$ cat src/rtl/prog_loader_pkg.sv
// prog_loader_pkg: shared FSM state type and frame constants for the program loader
package prog_loader_pkg;
  typedef enum logic [2:0] {S_IDLE, S_CLEAR, S_LOAD, S_CHECK, S_RUN, S_ERROR} state_t;
  localparam logic [7:0] LEN_MASK   = 8'hF0;
  localparam logic [7:0] CLEAR_WORD = 8'h00;
  function automatic logic [4:0] frame_len(input logic [7:0] b);
    return (b[3:0] == 4'd0) ? 5'd16 : {1'b0, b[3:0]};
  endfunction
endpackage

$ cat src/rtl/prog_loader_inst_ram.sv
// inst_ram: instruction store with synchronous write and asynchronous read
module inst_ram #(
  parameter int AW = 4,
  parameter int DW = 8
) (
  input  logic          clk,
  input  logic          i_we,
  input  logic [AW-1:0] i_waddr,
  input  logic [DW-1:0] i_wdata,
  input  logic [AW-1:0] i_raddr,
  output logic [DW-1:0] o_rdata
);
  logic [DW-1:0] r_mem [2**AW];
  // write port; contents are intentionally never reset
  always_ff @(posedge clk)
    if (i_we) r_mem[i_waddr] <= i_wdata;
  assign o_rdata = r_mem[i_raddr];
endmodule

$ cat src/rtl/prog_loader.sv
// prog_loader: receives a length/data/checksum frame, fills the instruction RAM and releases the CPU
module prog_loader import prog_loader_pkg::*; #(
  parameter int AW = 4,
  parameter int DW = 8
) (
  input  logic          clk,
  input  logic          rst_n,
  input  logic          in_valid,
  input  logic [7:0]    in_data,
  output logic          in_ready,
  input  logic [AW-1:0] fetch_addr,
  output logic [DW-1:0] fetch_inst,
  input  logic          cpu_ok,
  input  logic          reload,
  output logic          cpu_rst,
  output logic          loaded,
  output logic          err,
  output logic          done
);
  state_t        r_state;
  logic [3:0]    r_ptr;
  logic [7:0]    r_sum;
  logic [4:0]    r_n;
  logic          r_in_ready, r_cpu_rst, r_loaded, r_err, r_done;
  logic          w_acc, w_len_ok, w_last, w_we;
  logic [AW-1:0] w_waddr;
  logic [DW-1:0] w_wdata;

  assign w_acc    = in_valid & r_in_ready;
  assign w_len_ok = (in_data & LEN_MASK) == 8'h00;
  assign w_last   = {1'b0, r_ptr} == r_n - 5'd1;

  // RAM write port: one clearing write per CLEAR cycle, or the accepted byte during LOAD
  always_comb begin
    w_we    = (r_state == S_CLEAR) || (r_state == S_LOAD && w_acc);
    w_waddr = AW'(r_ptr);
    w_wdata = (r_state == S_CLEAR) ? DW'(CLEAR_WORD) : DW'(in_data);
  end

  inst_ram #(.AW(AW), .DW(DW)) u_ram (
    .clk     (clk),
    .i_we    (w_we),
    .i_waddr (w_waddr),
    .i_wdata (w_wdata),
    .i_raddr (fetch_addr),
    .o_rdata (fetch_inst)
  );

  // loader FSM; outputs are registered and updated together with the state they belong to
  always_ff @(posedge clk or negedge rst_n) begin
    if (!rst_n) begin
      r_state    <= S_IDLE;
      r_ptr      <= '0;
      r_sum      <= '0;
      r_n        <= '0;
      r_in_ready <= 1'b1;
      r_cpu_rst  <= 1'b1;
      r_loaded   <= 1'b0;
      r_err      <= 1'b0;
      r_done     <= 1'b0;
    end else begin
      case (r_state)
        S_IDLE, S_ERROR: if (w_acc) begin
          if (w_len_ok) begin
            r_state    <= S_CLEAR;
            r_n        <= frame_len(in_data);
            r_ptr      <= '0;
            r_in_ready <= 1'b0;
            r_err      <= 1'b0;
          end else begin
            r_state <= S_ERROR;
            r_err   <= 1'b1;
          end
        end
        S_CLEAR: begin
          r_ptr <= r_ptr + 4'd1;
          if (r_ptr == 4'd15) begin
            r_state    <= S_LOAD;
            r_sum      <= '0;
            r_in_ready <= 1'b1;
          end
        end
        S_LOAD: if (w_acc) begin
          r_sum <= r_sum + in_data;
          if (w_last) begin
            r_ptr   <= '0;
            r_state <= S_CHECK;
          end else r_ptr <= r_ptr + 4'd1;
        end
        S_CHECK: if (w_acc) begin
          if (in_data == r_sum) begin
            r_state    <= S_RUN;
            r_in_ready <= 1'b0;
            r_cpu_rst  <= 1'b0;
            r_loaded   <= 1'b1;
          end else begin
            r_state <= S_ERROR;
            r_err   <= 1'b1;
          end
        end
        S_RUN: begin
          if (reload) begin
            r_state    <= S_IDLE;
            r_in_ready <= 1'b1;
            r_cpu_rst  <= 1'b1;
            r_loaded   <= 1'b0;
            r_done     <= 1'b0;
          end else if (cpu_ok) r_done <= 1'b1;
        end
        default: r_state <= S_IDLE;
      endcase
    end
  end

  assign in_ready = r_in_ready;
  assign cpu_rst  = r_cpu_rst;
  assign loaded   = r_loaded;
  assign err      = r_err;
  assign done     = r_done;
endmodule

$ cat config.mk
export PLATFORM = asap7
export DESIGN_NAME = prog_loader
export DESIGN_NICKNAME = d
export VERILOG_FILES = /design/src/rtl/prog_loader_pkg.sv /design/src/rtl/prog_loader_inst_ram.sv /design/src/rtl/prog_loader.sv
export SDC_FILE = /design/constraint.sdc
export NUM_CORES = 1
export LEC_CHECK = 0
export BUFFER_PORTS_ARGS = -buffer_cell BUFx4_ASAP7_75t_R
export CORE_UTILIZATION = 62
export CORNER = TC
export CTS_CLUSTER_DIAMETER = 15
export CTS_CLUSTER_SIZE = 20
export DETAILED_ROUTE_END_ITERATION = 8
export GPL_TIMING_DRIVEN = 0
export PLACE_DENSITY = 0.93
export SYNTH_ARGS = -nofsm -noshare
export SYNTH_HDL_FRONTEND = slang
export SYNTH_SLANG_ARGS = --single-unit
$ cat constraint.sdc
# times in ps, capacitances in fF
create_clock -name clk -period 370 [get_ports clk]
set_input_delay 74 -clock clk [delete_from_list [all_inputs] [get_ports clk]]
set_output_delay 74 -clock clk [all_outputs]
set_load 3 [all_outputs]
$ cat asap7_excerpts/config.mk
# From asap7/config.mk (excerpt)
# The design's config.mk overrides what is set with ?=.
export DONT_USE_CELLS          = *x1p*_ASAP7* *xp*_ASAP7*
export DONT_USE_CELLS          += SDF* ICG*
export MIN_ROUTING_LAYER       ?= M2
export MIN_CLK_ROUTING_LAYER   ?= M4
export MAX_ROUTING_LAYER       ?= M7
$ cat asap7_excerpts/tech.lef
# From asap7/lef/asap7_tech_1x_201209.lef (excerpt)
LAYER M2
  TYPE ROUTING ;
  DIRECTION HORIZONTAL ;
  WIDTH 0.018 ;
  PITCH 0.045 0.036 ;
END M2
LAYER M3
  TYPE ROUTING ;
  DIRECTION VERTICAL ;
  PITCH 0.036 ;
  WIDTH 0.018 ;
END M3
LAYER M4
  TYPE ROUTING ;
  DIRECTION HORIZONTAL ;
  PITCH 0.048 ;
  WIDTH 0.024 ;
END M4
LAYER M5
  TYPE ROUTING ;
  DIRECTION VERTICAL ;
  PITCH 0.048 ;
  WIDTH 0.024 ;
END M5
LAYER M6
  TYPE ROUTING ;
  DIRECTION HORIZONTAL ;
  PITCH 0.064 ;
  WIDTH 0.032 ;
END M6
LAYER M7
  TYPE ROUTING ;
  DIRECTION VERTICAL ;
  PITCH 0.064 ;
  WIDTH 0.032 ;
  TYPE ROUTING ;
  DIRECTION VERTICAL ;
END M7
# From asap7/lef/asap7sc7p5t_28_R_1x_220121a.lef (excerpt)
SITE asap7sc7p5t
  CLASS CORE ;
  SIZE 0.054 BY 0.270 ;
END asap7sc7p5t
$ cat asap7_excerpts/setRC.tcl
# From asap7/setRC.tcl (excerpt)
# Resistance in kohm and capacitance in fF, per um of wire. Final timing uses extracted values instead.
set_layer_rc -layer M2 -resistance 4.62311E-02 -capacitance 1.84542E-01
set_layer_rc -layer M3 -resistance 3.63251E-02 -capacitance 1.53955E-01
set_layer_rc -layer M4 -resistance 2.03083E-02 -capacitance 1.89434E-01
set_layer_rc -layer M5 -resistance 1.93005E-02 -capacitance 1.71593E-01
set_layer_rc -layer M6 -resistance 1.18619E-02 -capacitance 1.76146E-01
set_layer_rc -layer M7 -resistance 1.25311E-02 -capacitance 1.47030E-01
set_wire_rc -signal -resistance 3.23151E-02 -capacitance 1.73323E-01
set_wire_rc -clock -resistance 5.13971E-02 -capacitance 1.44549E-01
$ cat asap7_excerpts/cells.lib
/* Excerpt of the cell library that the flow read, with its values unchanged. Cells: for some kinds
   of gate, the type with the most instances after synthesis of run 1. It also covers part of the
   worst setup path after synthesis of run 1. Delay tables are given for some arcs of that path.
   Units and nominal conditions, the same in each file, are given once. Everything else is left out.
   */
/* asap7/lib/NLDM/asap7sc7p5t_OA_RVT_TT_nldm_211120.lib.gz */
library (asap7sc7p5t_OA_RVT_TT_nldm_211120) {
  delay_model : table_lookup;
  capacitive_load_unit (1,ff);
  leakage_power_unit : "1pW";
  time_unit : "1ps";
  voltage_unit : "1V";
  input_threshold_pct_fall : 50;
  input_threshold_pct_rise : 50;
  nom_temperature : 25;
  nom_voltage : 0.7;
  output_threshold_pct_fall : 50;
  output_threshold_pct_rise : 50;
  slew_lower_threshold_pct_fall : 10;
  slew_lower_threshold_pct_rise : 10;
  slew_upper_threshold_pct_fall : 90;
  slew_upper_threshold_pct_rise : 90;
  operating_conditions (PVT_0P7V_25C) {
    process : 1;
    temperature : 25;
    voltage : 0.7;
  }
  lu_table_template (delay_template_7x7_x1) {
    variable_1 : input_net_transition;
    variable_2 : total_output_net_capacitance;
  }
  cell (OA211x2_ASAP7_75t_R) {
    area : 0.11664;
    pin (Y) {
      direction : output;
      function : "(A1 * B * C) + (A2 * B * C)";
      timing () {
        related_pin : "A2";
        timing_sense : positive_unate;
        timing_type : combinational;
        cell_fall (delay_template_7x7_x1) {
          index_1 ("5, 10, 20, 40, 80, 160, 320");
          index_2 ("1.44, 2.88, 5.76, 11.52, 23.04, 46.08, 92.16");
          values ( \
            "31.5578, 35.5282, 41.8861, 52.5695, 72.0952, 109.872, 184.95", \
            "32.887, 36.8456, 43.1907, 53.945, 73.4635, 111.245, 186.321", \
            "35.7935, 39.7477, 46.1009, 56.8596, 76.3913, 114.163, 189.254", \
            "42.454, 46.3592, 52.7151, 63.1819, 82.8913, 120.75, 195.743", \
            "53.2941, 57.3994, 63.9327, 74.7721, 94.315, 132.015, 206.982", \
            "68.507, 72.948, 79.8174, 90.9587, 110.754, 148.618, 223.711", \
            "90.3945, 95.163, 102.684, 114.278, 134.36, 172.45, 247.637" \
          );
        }
      }
    }
    pin (A1) {
      direction : input;
      capacitance : 0.488092;
    }
    pin (A2) {
      direction : input;
      capacitance : 0.516908;
    }
    pin (B) {
      direction : input;
      capacitance : 0.393812;
    }
    pin (C) {
      direction : input;
      capacitance : 0.404454;
    }
  }
  cell (OA21x2_ASAP7_75t_R) {
    area : 0.10206;
    leakage_power () {
      value : 177.822;
    }
    pin (Y) {
      direction : output;
      function : "(A1 * B) + (A2 * B)";
    }
    pin (A1) {
      direction : input;
      capacitance : 0.554684;
    }
    pin (A2) {
      direction : input;
      capacitance : 0.584891;
    }
    pin (B) {
      direction : input;
      capacitance : 0.572654;
    }
  }
}
/* asap7/lib/NLDM/asap7sc7p5t_SEQ_RVT_TT_nldm_220123.lib */
library (asap7sc7p5t_SEQ_RVT_TT_nldm_220123) {
  cell (DFFHQNx1_ASAP7_75t_R) {
    area : 0.2916;
    leakage_power () {
      value : 229.737;
    }
    pin (QN) {
      direction : output;
      function : "IQN";
    }
    pin (CLK) {
      direction : input;
      capacitance : 0.474736;
    }
    pin (D) {
      direction : input;
      capacitance : 0.558822;
    }
    ff (IQN,IQNN) {
      clocked_on : "CLK";
      next_state : "!D";
    }
  }
}
/* asap7/lib/NLDM/asap7sc7p5t_SIMPLE_RVT_TT_nldm_211120.lib.gz */
library (asap7sc7p5t_SIMPLE_RVT_TT_nldm_211120) {
  lu_table_template (delay_template_7x7_x1) {
    variable_1 : input_net_transition;
    variable_2 : total_output_net_capacitance;
  }
  cell (NAND2x1_ASAP7_75t_R) {
    area : 0.08748;
    leakage_power () {
      value : 91.2355;
    }
    pin (Y) {
      direction : output;
      function : "(!A) + (!B)";
      timing () {
        related_pin : "B";
        timing_sense : negative_unate;
        timing_type : combinational;
        cell_fall (delay_template_7x7_x1) {
          index_1 ("5, 10, 20, 40, 80, 160, 320");
          index_2 ("0.72, 1.44, 2.88, 5.76, 11.52, 23.04, 46.08");
          values ( \
            "6.5223, 8.65977, 12.8212, 21.0656, 37.5115, 70.413, 136.198", \
            "8.14373, 10.2745, 14.4145, 22.6994, 39.1016, 72.107, 137.834", \
            "10.2158, 13.1088, 17.7457, 25.9856, 42.3784, 75.3163, 141.036", \
            "12.9037, 16.8992, 23.1671, 32.7547, 49.335, 82.1571, 147.899", \
            "15.9811, 21.3879, 30.0204, 43.0511, 62.8081, 95.4389, 161.352", \
            "19.2702, 26.6206, 38.4652, 56.308, 82.4591, 122.475, 188.335", \
            "21.6028, 31.7518, 47.6553, 72.2157, 108.6, 161.703, 241.635" \
          );
        }
      }
    }
    pin (A) {
      direction : input;
      capacitance : 0.990183;
    }
    pin (B) {
      direction : input;
      capacitance : 0.990331;
    }
  }
}
Use of the excerpt's cells after synthesis of run 1

Cells by type:

| cell type        | number | area of all instances (um^2) |
|---|---|---|
| NAND2x1          | 163    | 14.259 |
| OA21x2           | 129    | 13.166 |
| DFFHQNx1         | 128    | 37.325 |
| OA211x2          | 60     | 6.998 |
| other types (38) | 486    | 51.511 |
| total            | 966    | 123.259 |

Worst setup path after synthesis of run 1, arc by arc

OpenSTA, ideal clock, no wires.

Path kind: input-to-output
Input arrival: 74.0 ps

Arcs:

| cell type | pins  | edge in and out | slew at the input (ps) | load capacitance (fF) | arc delay (ps) | output arrival (ps) |
|---|---|---|---|---|---|---|
| BUFx2     | A->Y  | rise->rise      | 0.0                    | 5.34                  | 23.8           | 97.8 |
| BUFx2     | A->Y  | rise->rise      | 27.1                   | 9.52                  | 41.0           | 138.9 |
| NAND2x1   | B->Y  | rise->fall      | 45.3                   | 0.39                  | 11.4           | 150.3 |
| OA211x2   | B->Y  | fall->fall      | 13.3                   | 0.57                  | 35.5           | 185.8 |
| AO21x1    | B->Y  | fall->fall      | 12.6                   | 0.52                  | 21.9           | 207.6 |
| OA211x2   | A2->Y | fall->fall      | 8.8                    | 0.57                  | 30.2           | 237.8 |
| AO21x1    | B->Y  | fall->fall      | 12.6                   | 3.00                  | 31.4           | 269.2 |

Arrival: 269.2 ps
Data required time: 296.0 ps
Slack: 26.8 ps

==> results.yml, run 1 <==
setup_path:
  critPathMaxFanout: 2
  crit_required_ps: 296
  max_stage_delay_ps: 58
  crit_chain: "NAND2x1 -> OA211x2 -> OR3x1 -> OA211x2 -> AO21x1 -> BUFx6f"
  r2r_slack_ps: 29
  critPathLaunchType: "register"
  crit_buf_inv: 1
  cpMostUsedCell: "OA211x2"
  end_kind: "primary output"
  crit_family: "compound AO/OA/AOI/OAI gates"
  criticalPathCategory: "register to primary output"
  slowest_stage: "DFFHQNx1"
  arrival_ps: 315
power:
  cellLeakagePower_nw: 134
  powerDensity_nw_per_um2: 13800
  irDropWorstVdd_uv: 5060
global_route:
  grt_max_degree: 26
  grt_use_total_pct: 11.9
  first_global_vias: 7977
  grt_pass1_wl_um: 3960
  grt-ovfl-total: 0
yosys:
  synth_cell_types: 42
  synth_top_area_share_pct: 30.3
  synth_seq_cells: 153
  yosysSeqAreaShare_pct: 38.0
  synth_area_leaders: "DFFHQNx1 30%, NAND2x1 12%, OA21x2 11%, DFFASRHQNx1 7.7%, AO21x1 6.3%"
  syn_area_per_cell_sq_um: 0.128
  synthArstFlopShare_pct: 16.3
  synth_area_sq_um: 123
  yosysTopAreaCell: "DFFHQNx1"
  ys_warn_count: 1
  synth.most_common_cell: "NAND2x1"
  netlist_top_cells_count: "163 x NAND2x1, 129 x OA21x2, 128 x DFFHQNx1, 101 x INVx1, 89 x AO21x1"
  ys.flop_type: "DFFHQNx1"
  synthesis.instances: 966
detailed_routing:
  drc: 0
  wirelength_um: 2510
  dr_wl_m4_um: 338
  wl_m2_um: 868
  ant_nets: 0
  dr.pass1.iters: 4
  wl_m3_um: 1240
  vias: 8731
  first_iter_violations: 278
  drt-vias-per-instance: 7.51
  drt-wirelength-per-cell_um: 2.16
floorplan:
  ios: 30
  design.core.area_sq_um: 193
  die_h_um: 16.1
  start_util_pct: 63.8
  dieArea_sq_um: 259
  die_w_um: 16.1
  fp-row-count: 51
sta:
  hold_slack_ps: 5.49
  slew_headroom_pct: 70.4
  skew_ps: 7.75
  rsz0062_at_grt: "true"
  fin_crit_sh_pct: 105
  hold_viol: 0
  setup_ws_ps: -19.1
  period_minus_slack_ps: 389
  fmax_mhz: 2570
  worstMarginPinSlew_ps: 94.7
  setup_violations: 8
  slew_viol_final: 0
placed_design:
  port_buffers: 24
  placed_area_sq_um: 130
  place_inst: 1116
  dp_hpwl_um: 1780
  routabilityCongestion: 0.640
  preCtsSetupSlack_ps: -24.2
final_layout:
  layout.cells.non_filler: 1162
  fin_util_pct: 70.9
  final_area_sq_um: 137
  multi_input_area_sq_um: 63.1
  num-fill-cells: 907
  syn_to_final_growth_pct: 11.2
  fin_nets: 1065
  register_area_sq_um: 46.8
  drive_above_1_share_pct: 37.5
  antenna_cells: 0
cts:
  clk_pin_slew_ps: 21
  clock_path_buffers: 2
  numCtsBuffers: 17
  clkLatencyLatePin_ps: 89
  clkSinkCount: 153
  cts_root_buf: "BUFx4"
  cts_tree: "built"
  cts.htree.levels: 4
worst_hold_path:
  hp-class: "primary input to asynchronous set/reset pin"
flow_run:
  maxCapViolCount: 0
outcome:
  violations: "negative setup slack"
  outcome: "finished, violations left"
placed cells by master, fill, tap and decap left out, types with 5 or more instances in the layout:
cell	n
NOR2x1	45
INVx1	101
BUFx12f	9
DFFASRHQNx1	25
BUFx6f	21
BUFx3	21
OA211x2	60
AND2x2	23
AO21x1	89
AND3x1	15
DFFHQNx1	128
XNOR2x2	11
TIEHIx1	25
BUFx4f	11
BUFx10	18
NAND2x1	163
OR5x1	5
OR3x1	25
INVx3	7
OA21x2	129
OAI21x1	12
BUFx2	36
XOR2x2	6
OR4x1	11
MAJx2	6
BUFx4	17
state kept, by name, summed over array words and instances, names as in the netlist:
signal	count
r_state	3
err	1
done	1
cpu_rst	1
r_ptr	4
r_n	5
loaded	1
r_sum	8
in_ready	1
u_ram.r_mem	128
report_power, final:
group / leakage [nW] / internal, mW / total, mW / switching [mW]
sequential: 31.6 / 0.618 / 0.688 / 0.0702
clock: 7.75 / 0.262 / 0.470 / 0.207
combinational: 95.1 / 0.361 / 0.730 / 0.369
timing repair:
item                                    4_1_cts  5_1_grt
endpoints found under the setup margin        8        8
hold buffers                                  1        0
setup buffers                                13        0
pin swaps                                    21       15
gates resized for setup                      17        0
endpoints found under the hold margin        23        0
worst reg2reg max path, stage by stage, from the launching register on:
cell and delay [ps]:
DFFASRHQNx1 72, INVx3 25, AND4x1 43, OAI21x1 22
BUFx6f 31, OR4x1 47, BUFx6f 29, BUFx12f 24
NAND2x1 11, OA21x2 23
routing by layer:
layer  GRT usage (%)  part of all wire, %
M2              28.0                   35
M3              23.9                   50
M4              3.10                   13
M5              2.92                  2.3
M6                 0                    0
M7                 0                    0
layout make-up:
| class | count | area share (%) |
|---|---|---|
| timing repair buffer | 38 | 2.92 |
| inverter | 103 | 3.33 |
| multi-input combinational | 633 | 46.0 |
| buffer | 76 | 6.41 |
| clock buffer | 21 | 3.20 |
| tie | 25 | 0.798 |
| sequential | 153 | 34.1 |
| tap | 102 | 2.17 |
| clock inverter | 11 | 1.02 |
per-stage QoR:
| step | setup TNS [ps] | power, mW |
|---|---|---|
| 4_1_cts | -123 | 1.88 |
| 6_report | -134 | 1.89 |
| 5_1_grt | -195 | 1.93 |
| 2_1_floorplan | 0 | 1.32 |
| 3_3_place_gp | -180 | 1.41 |
| 3_5_place_dp | -173 | 1.42 |
worst paths after layout:
path / start / end / cells after the start
worst max-delay path: u_ram.r_mem[11][7]$_DFFE_PP_ / fetch_inst[7] / 6
worst min-delay path: rst_n / r_sum[2]$_DFFE_PN0P_ / 2
worst max register to register: r_state[1]$_DFFE_PN0P_ / u_ram.r_mem[0][5]$_DFFE_PP_ / 9
worst min register to register: r_n[4]$_DFFE_PN0P_ / r_n[4]$_DFFE_PN0P_ / 1
max in group asynchronous: rst_n / cpu_rst$_DFFE_PN1P_ / 2
min in group clk: in_data[3] / r_n[3]$_DFFE_PN0P_ / 2
cells by family (layout without fill, tap and decap cells):
| family | after synthesis | count (layout) | share of synthesized area [%] |
|---|---|---|---|
| fa+ha+maj | 7 | 7 | 0.804 |
| other cells | 1 | 25 | 0.0355 |
| simple gates | 296 | 296 | 21.6 |
| xor+xnor | 20 | 20 | 2.64 |
| buf+inv | 179 | 249 | 10.8 |
| compound gates | 310 | 310 | 26.1 |
| flops | 153 | 153 | 38.0 |
Note: power is estimated with default switching activity, not from simulation.
==> run 2: changes to the inputs <==
--- a/config.mk
+++ b/config.mk
@@ -5,9 +5,10 @@
 export SDC_FILE = /design/constraint.sdc
 export NUM_CORES = 1
 export LEC_CHECK = 0
-export BUFFER_PORTS_ARGS = -buffer_cell BUFx4_ASAP7_75t_R
+export BUFFER_PORTS_ARGS = -buffer_cell BUFx2_ASAP7_75t_R
 export CORE_UTILIZATION = 62
 export CORNER = TC
+export CTS_BUF_LIST = BUFx4_ASAP7_75t_R BUFx8_ASAP7_75t_R
 export CTS_CLUSTER_DIAMETER = 15
 export CTS_CLUSTER_SIZE = 20
 export DETAILED_ROUTE_END_ITERATION = 8
==> results.yml, run 2 (synthesized netlist as in run 1, its figures left out) <==
outcome:
  outcome: "finished, violations left"
  violations: "negative setup slack"
floorplan:
  die_h_um: 16.1
  fp-row-count: 51
  design.core.area_sq_um: 193
  ios: 30
  dieArea_sq_um: 259
  die_w_um: 16.1
  start_util_pct: 63.8
detailed_routing:
  first_iter_violations: 229
  drt-wirelength-per-cell_um: 2.14
  ant_nets: 0
  dr.pass1.iters: 4
  drc: 0
  wirelength_um: 2500
  drt-vias-per-instance: 7.55
  vias: 8820
global_route:
  grt_pass1_wl_um: 3920
  grt_max_degree: 26
  grt_use_total_pct: 11.7
  first_global_vias: 7964
  grt-ovfl-total: 0
final_layout:
  mostFrequentLayoutCells: "163 x NAND2x1, 129 x OA21x2, 128 x DFFHQNx1, 101 x INVx1, 89 x AO21x1"
  top_regs: "u_ram.r_mem: 128 flops, r_sum: 8 flops, r_n: 5 flops"
  largest_register_ffs: 128
  antenna_cells: 0
  regMostFlops: "u_ram.r_mem"
  drive_above_1_share_pct: 37.8
  fin_util_pct: 70.3
  fin_nets: 1071
  layout.cells.non_filler: 1168
  final_area_sq_um: 136
  num-fill-cells: 936
  syn_to_final_growth_pct: 10.2
  layout_commonest_cell: "NAND2x1"
placed_design:
  routabilityCongestion: 0.633
  dp_hpwl_um: 1770
  place_inst: 1116
  preCtsSetupSlack_ps: -20.1
  port_buffers: 24
  placed_area_sq_um: 129
sta:
  slew_headroom_pct: 63.8
  worstMarginPinSlew_ps: 116
  fmax_mhz: 2580
  tns_ps: -96.8
  period_minus_slack_ps: 388
  hold_viol: 0
  slew_viol_final: 0
  fin_crit_sh_pct: 105
  setup_ws_ps: -17.9
  rsz0062_at_grt: "true"
  skew_ps: 5.31
  setup_violations: 8
cts:
  clkLatencyLatePin_ps: 81
  cts.htree.levels: 4
  cts_root_buf: "BUFx4"
  cts_tree: "built"
  clkSinkCount: 153
  holdBufCountCts: 0
  clk_pin_slew_ps: 20
  numCtsBuffers: 17
  clock_path_buffers: 2
power:
  powerDensity_nw_per_um2: 13200
  cellLeakagePower_nw: 132
  irDropWorstVdd_uv: 4220
setup_path:
  end_kind: "primary output"
  rr_startpoint: "r_sum[0]$_DFFE_PN0P_"
  crit_path_start: "u_ram.r_mem[11][1]$_DFFE_PP_"
  critPathLaunchType: "register"
  r2r_slack_ps: 33
  criticalPathCategory: "register to primary output"
  crit_required_ps: 296
  critPathMaxFanout: 2
  arrival_ps: 314
worst_hold_path:
  hp-class: "primary input to asynchronous set/reset pin"
flow_run:
  maxCapViolCount: 0
==> run 2: area by class of cell <==
type                    count  area (sq um)  share of cell area [%]
well taps                 102          2.97                    2.19
inverters                 103          4.56                    3.36
multi-input cells         633          63.1                    46.4
repair buffers             44          3.62                    2.66
plain buffers              76          8.82                    6.49
flip-flops and latches    153          46.8                    34.5
clock inverters            12          1.53                    1.13
tie cells                  25          1.09                   0.805
clock buffers              20          3.35                    2.47
==> run 2: worst paths after layout <==
kind | cells after the start | to
worst max register to register | 10 | r_sum[6]$_DFFE_PN0P_
max in group asynchronous | 1 | cpu_rst$_DFFE_PN1P_
worst max-delay path | 6 | fetch_inst[1]
worst min register to register | 1 | r_n[4]$_DFFE_PN0P_
min in group clk | 3 | loaded$_DFFE_PN0P_
worst min-delay path | 1 | r_sum[4]$_DFFE_PN0P_
==> run 2: what timing repair did <==
action | in CTS | in global routing
resized for setup | 11 | 0
pin swaps | 21 | 10
endpoints found under the setup margin | 8 | 8
endpoints found under the hold margin | 0 | 0
setup buffers | 16 | 4
==> run 2: power breakdown <==
part,switching [mW],internal [mW]
logic,0.367,0.353
registers,0.0697,0.617
clock network,0.197,0.190
total,0.634,1.16
==> run 2: per-layer routing <==
metal / wire length, um / up-vias / track usage [%]
M7: 0 / - / 0
M4: 321 / 63 / 2.92
M5: 58 / 0 / 2.78
M6: 0 / 0 / 0
M3: 1250 / 632 / 23.7
M1: - / 3358 / -
M2: 870 / 4767 / 27.3
==> run 2: critical path, cell delays in order (launching register included) <==
cell and delay, ps:
DFFHQNx1 61, NAND2x1 14, OA211x2 38, OR3x1 31
OA211x2 39, AO21x1 25, BUFx3 22
==> run 2: metrics by stage <==
step                      hold WS [ps]  power, mW
after floorplan                   47.3       1.32
after global placement            60.7       1.40
after detailed placement          61.4       1.41
after CTS                         8.84       1.79
after global routing              5.11       1.84
final                             6.76       1.79
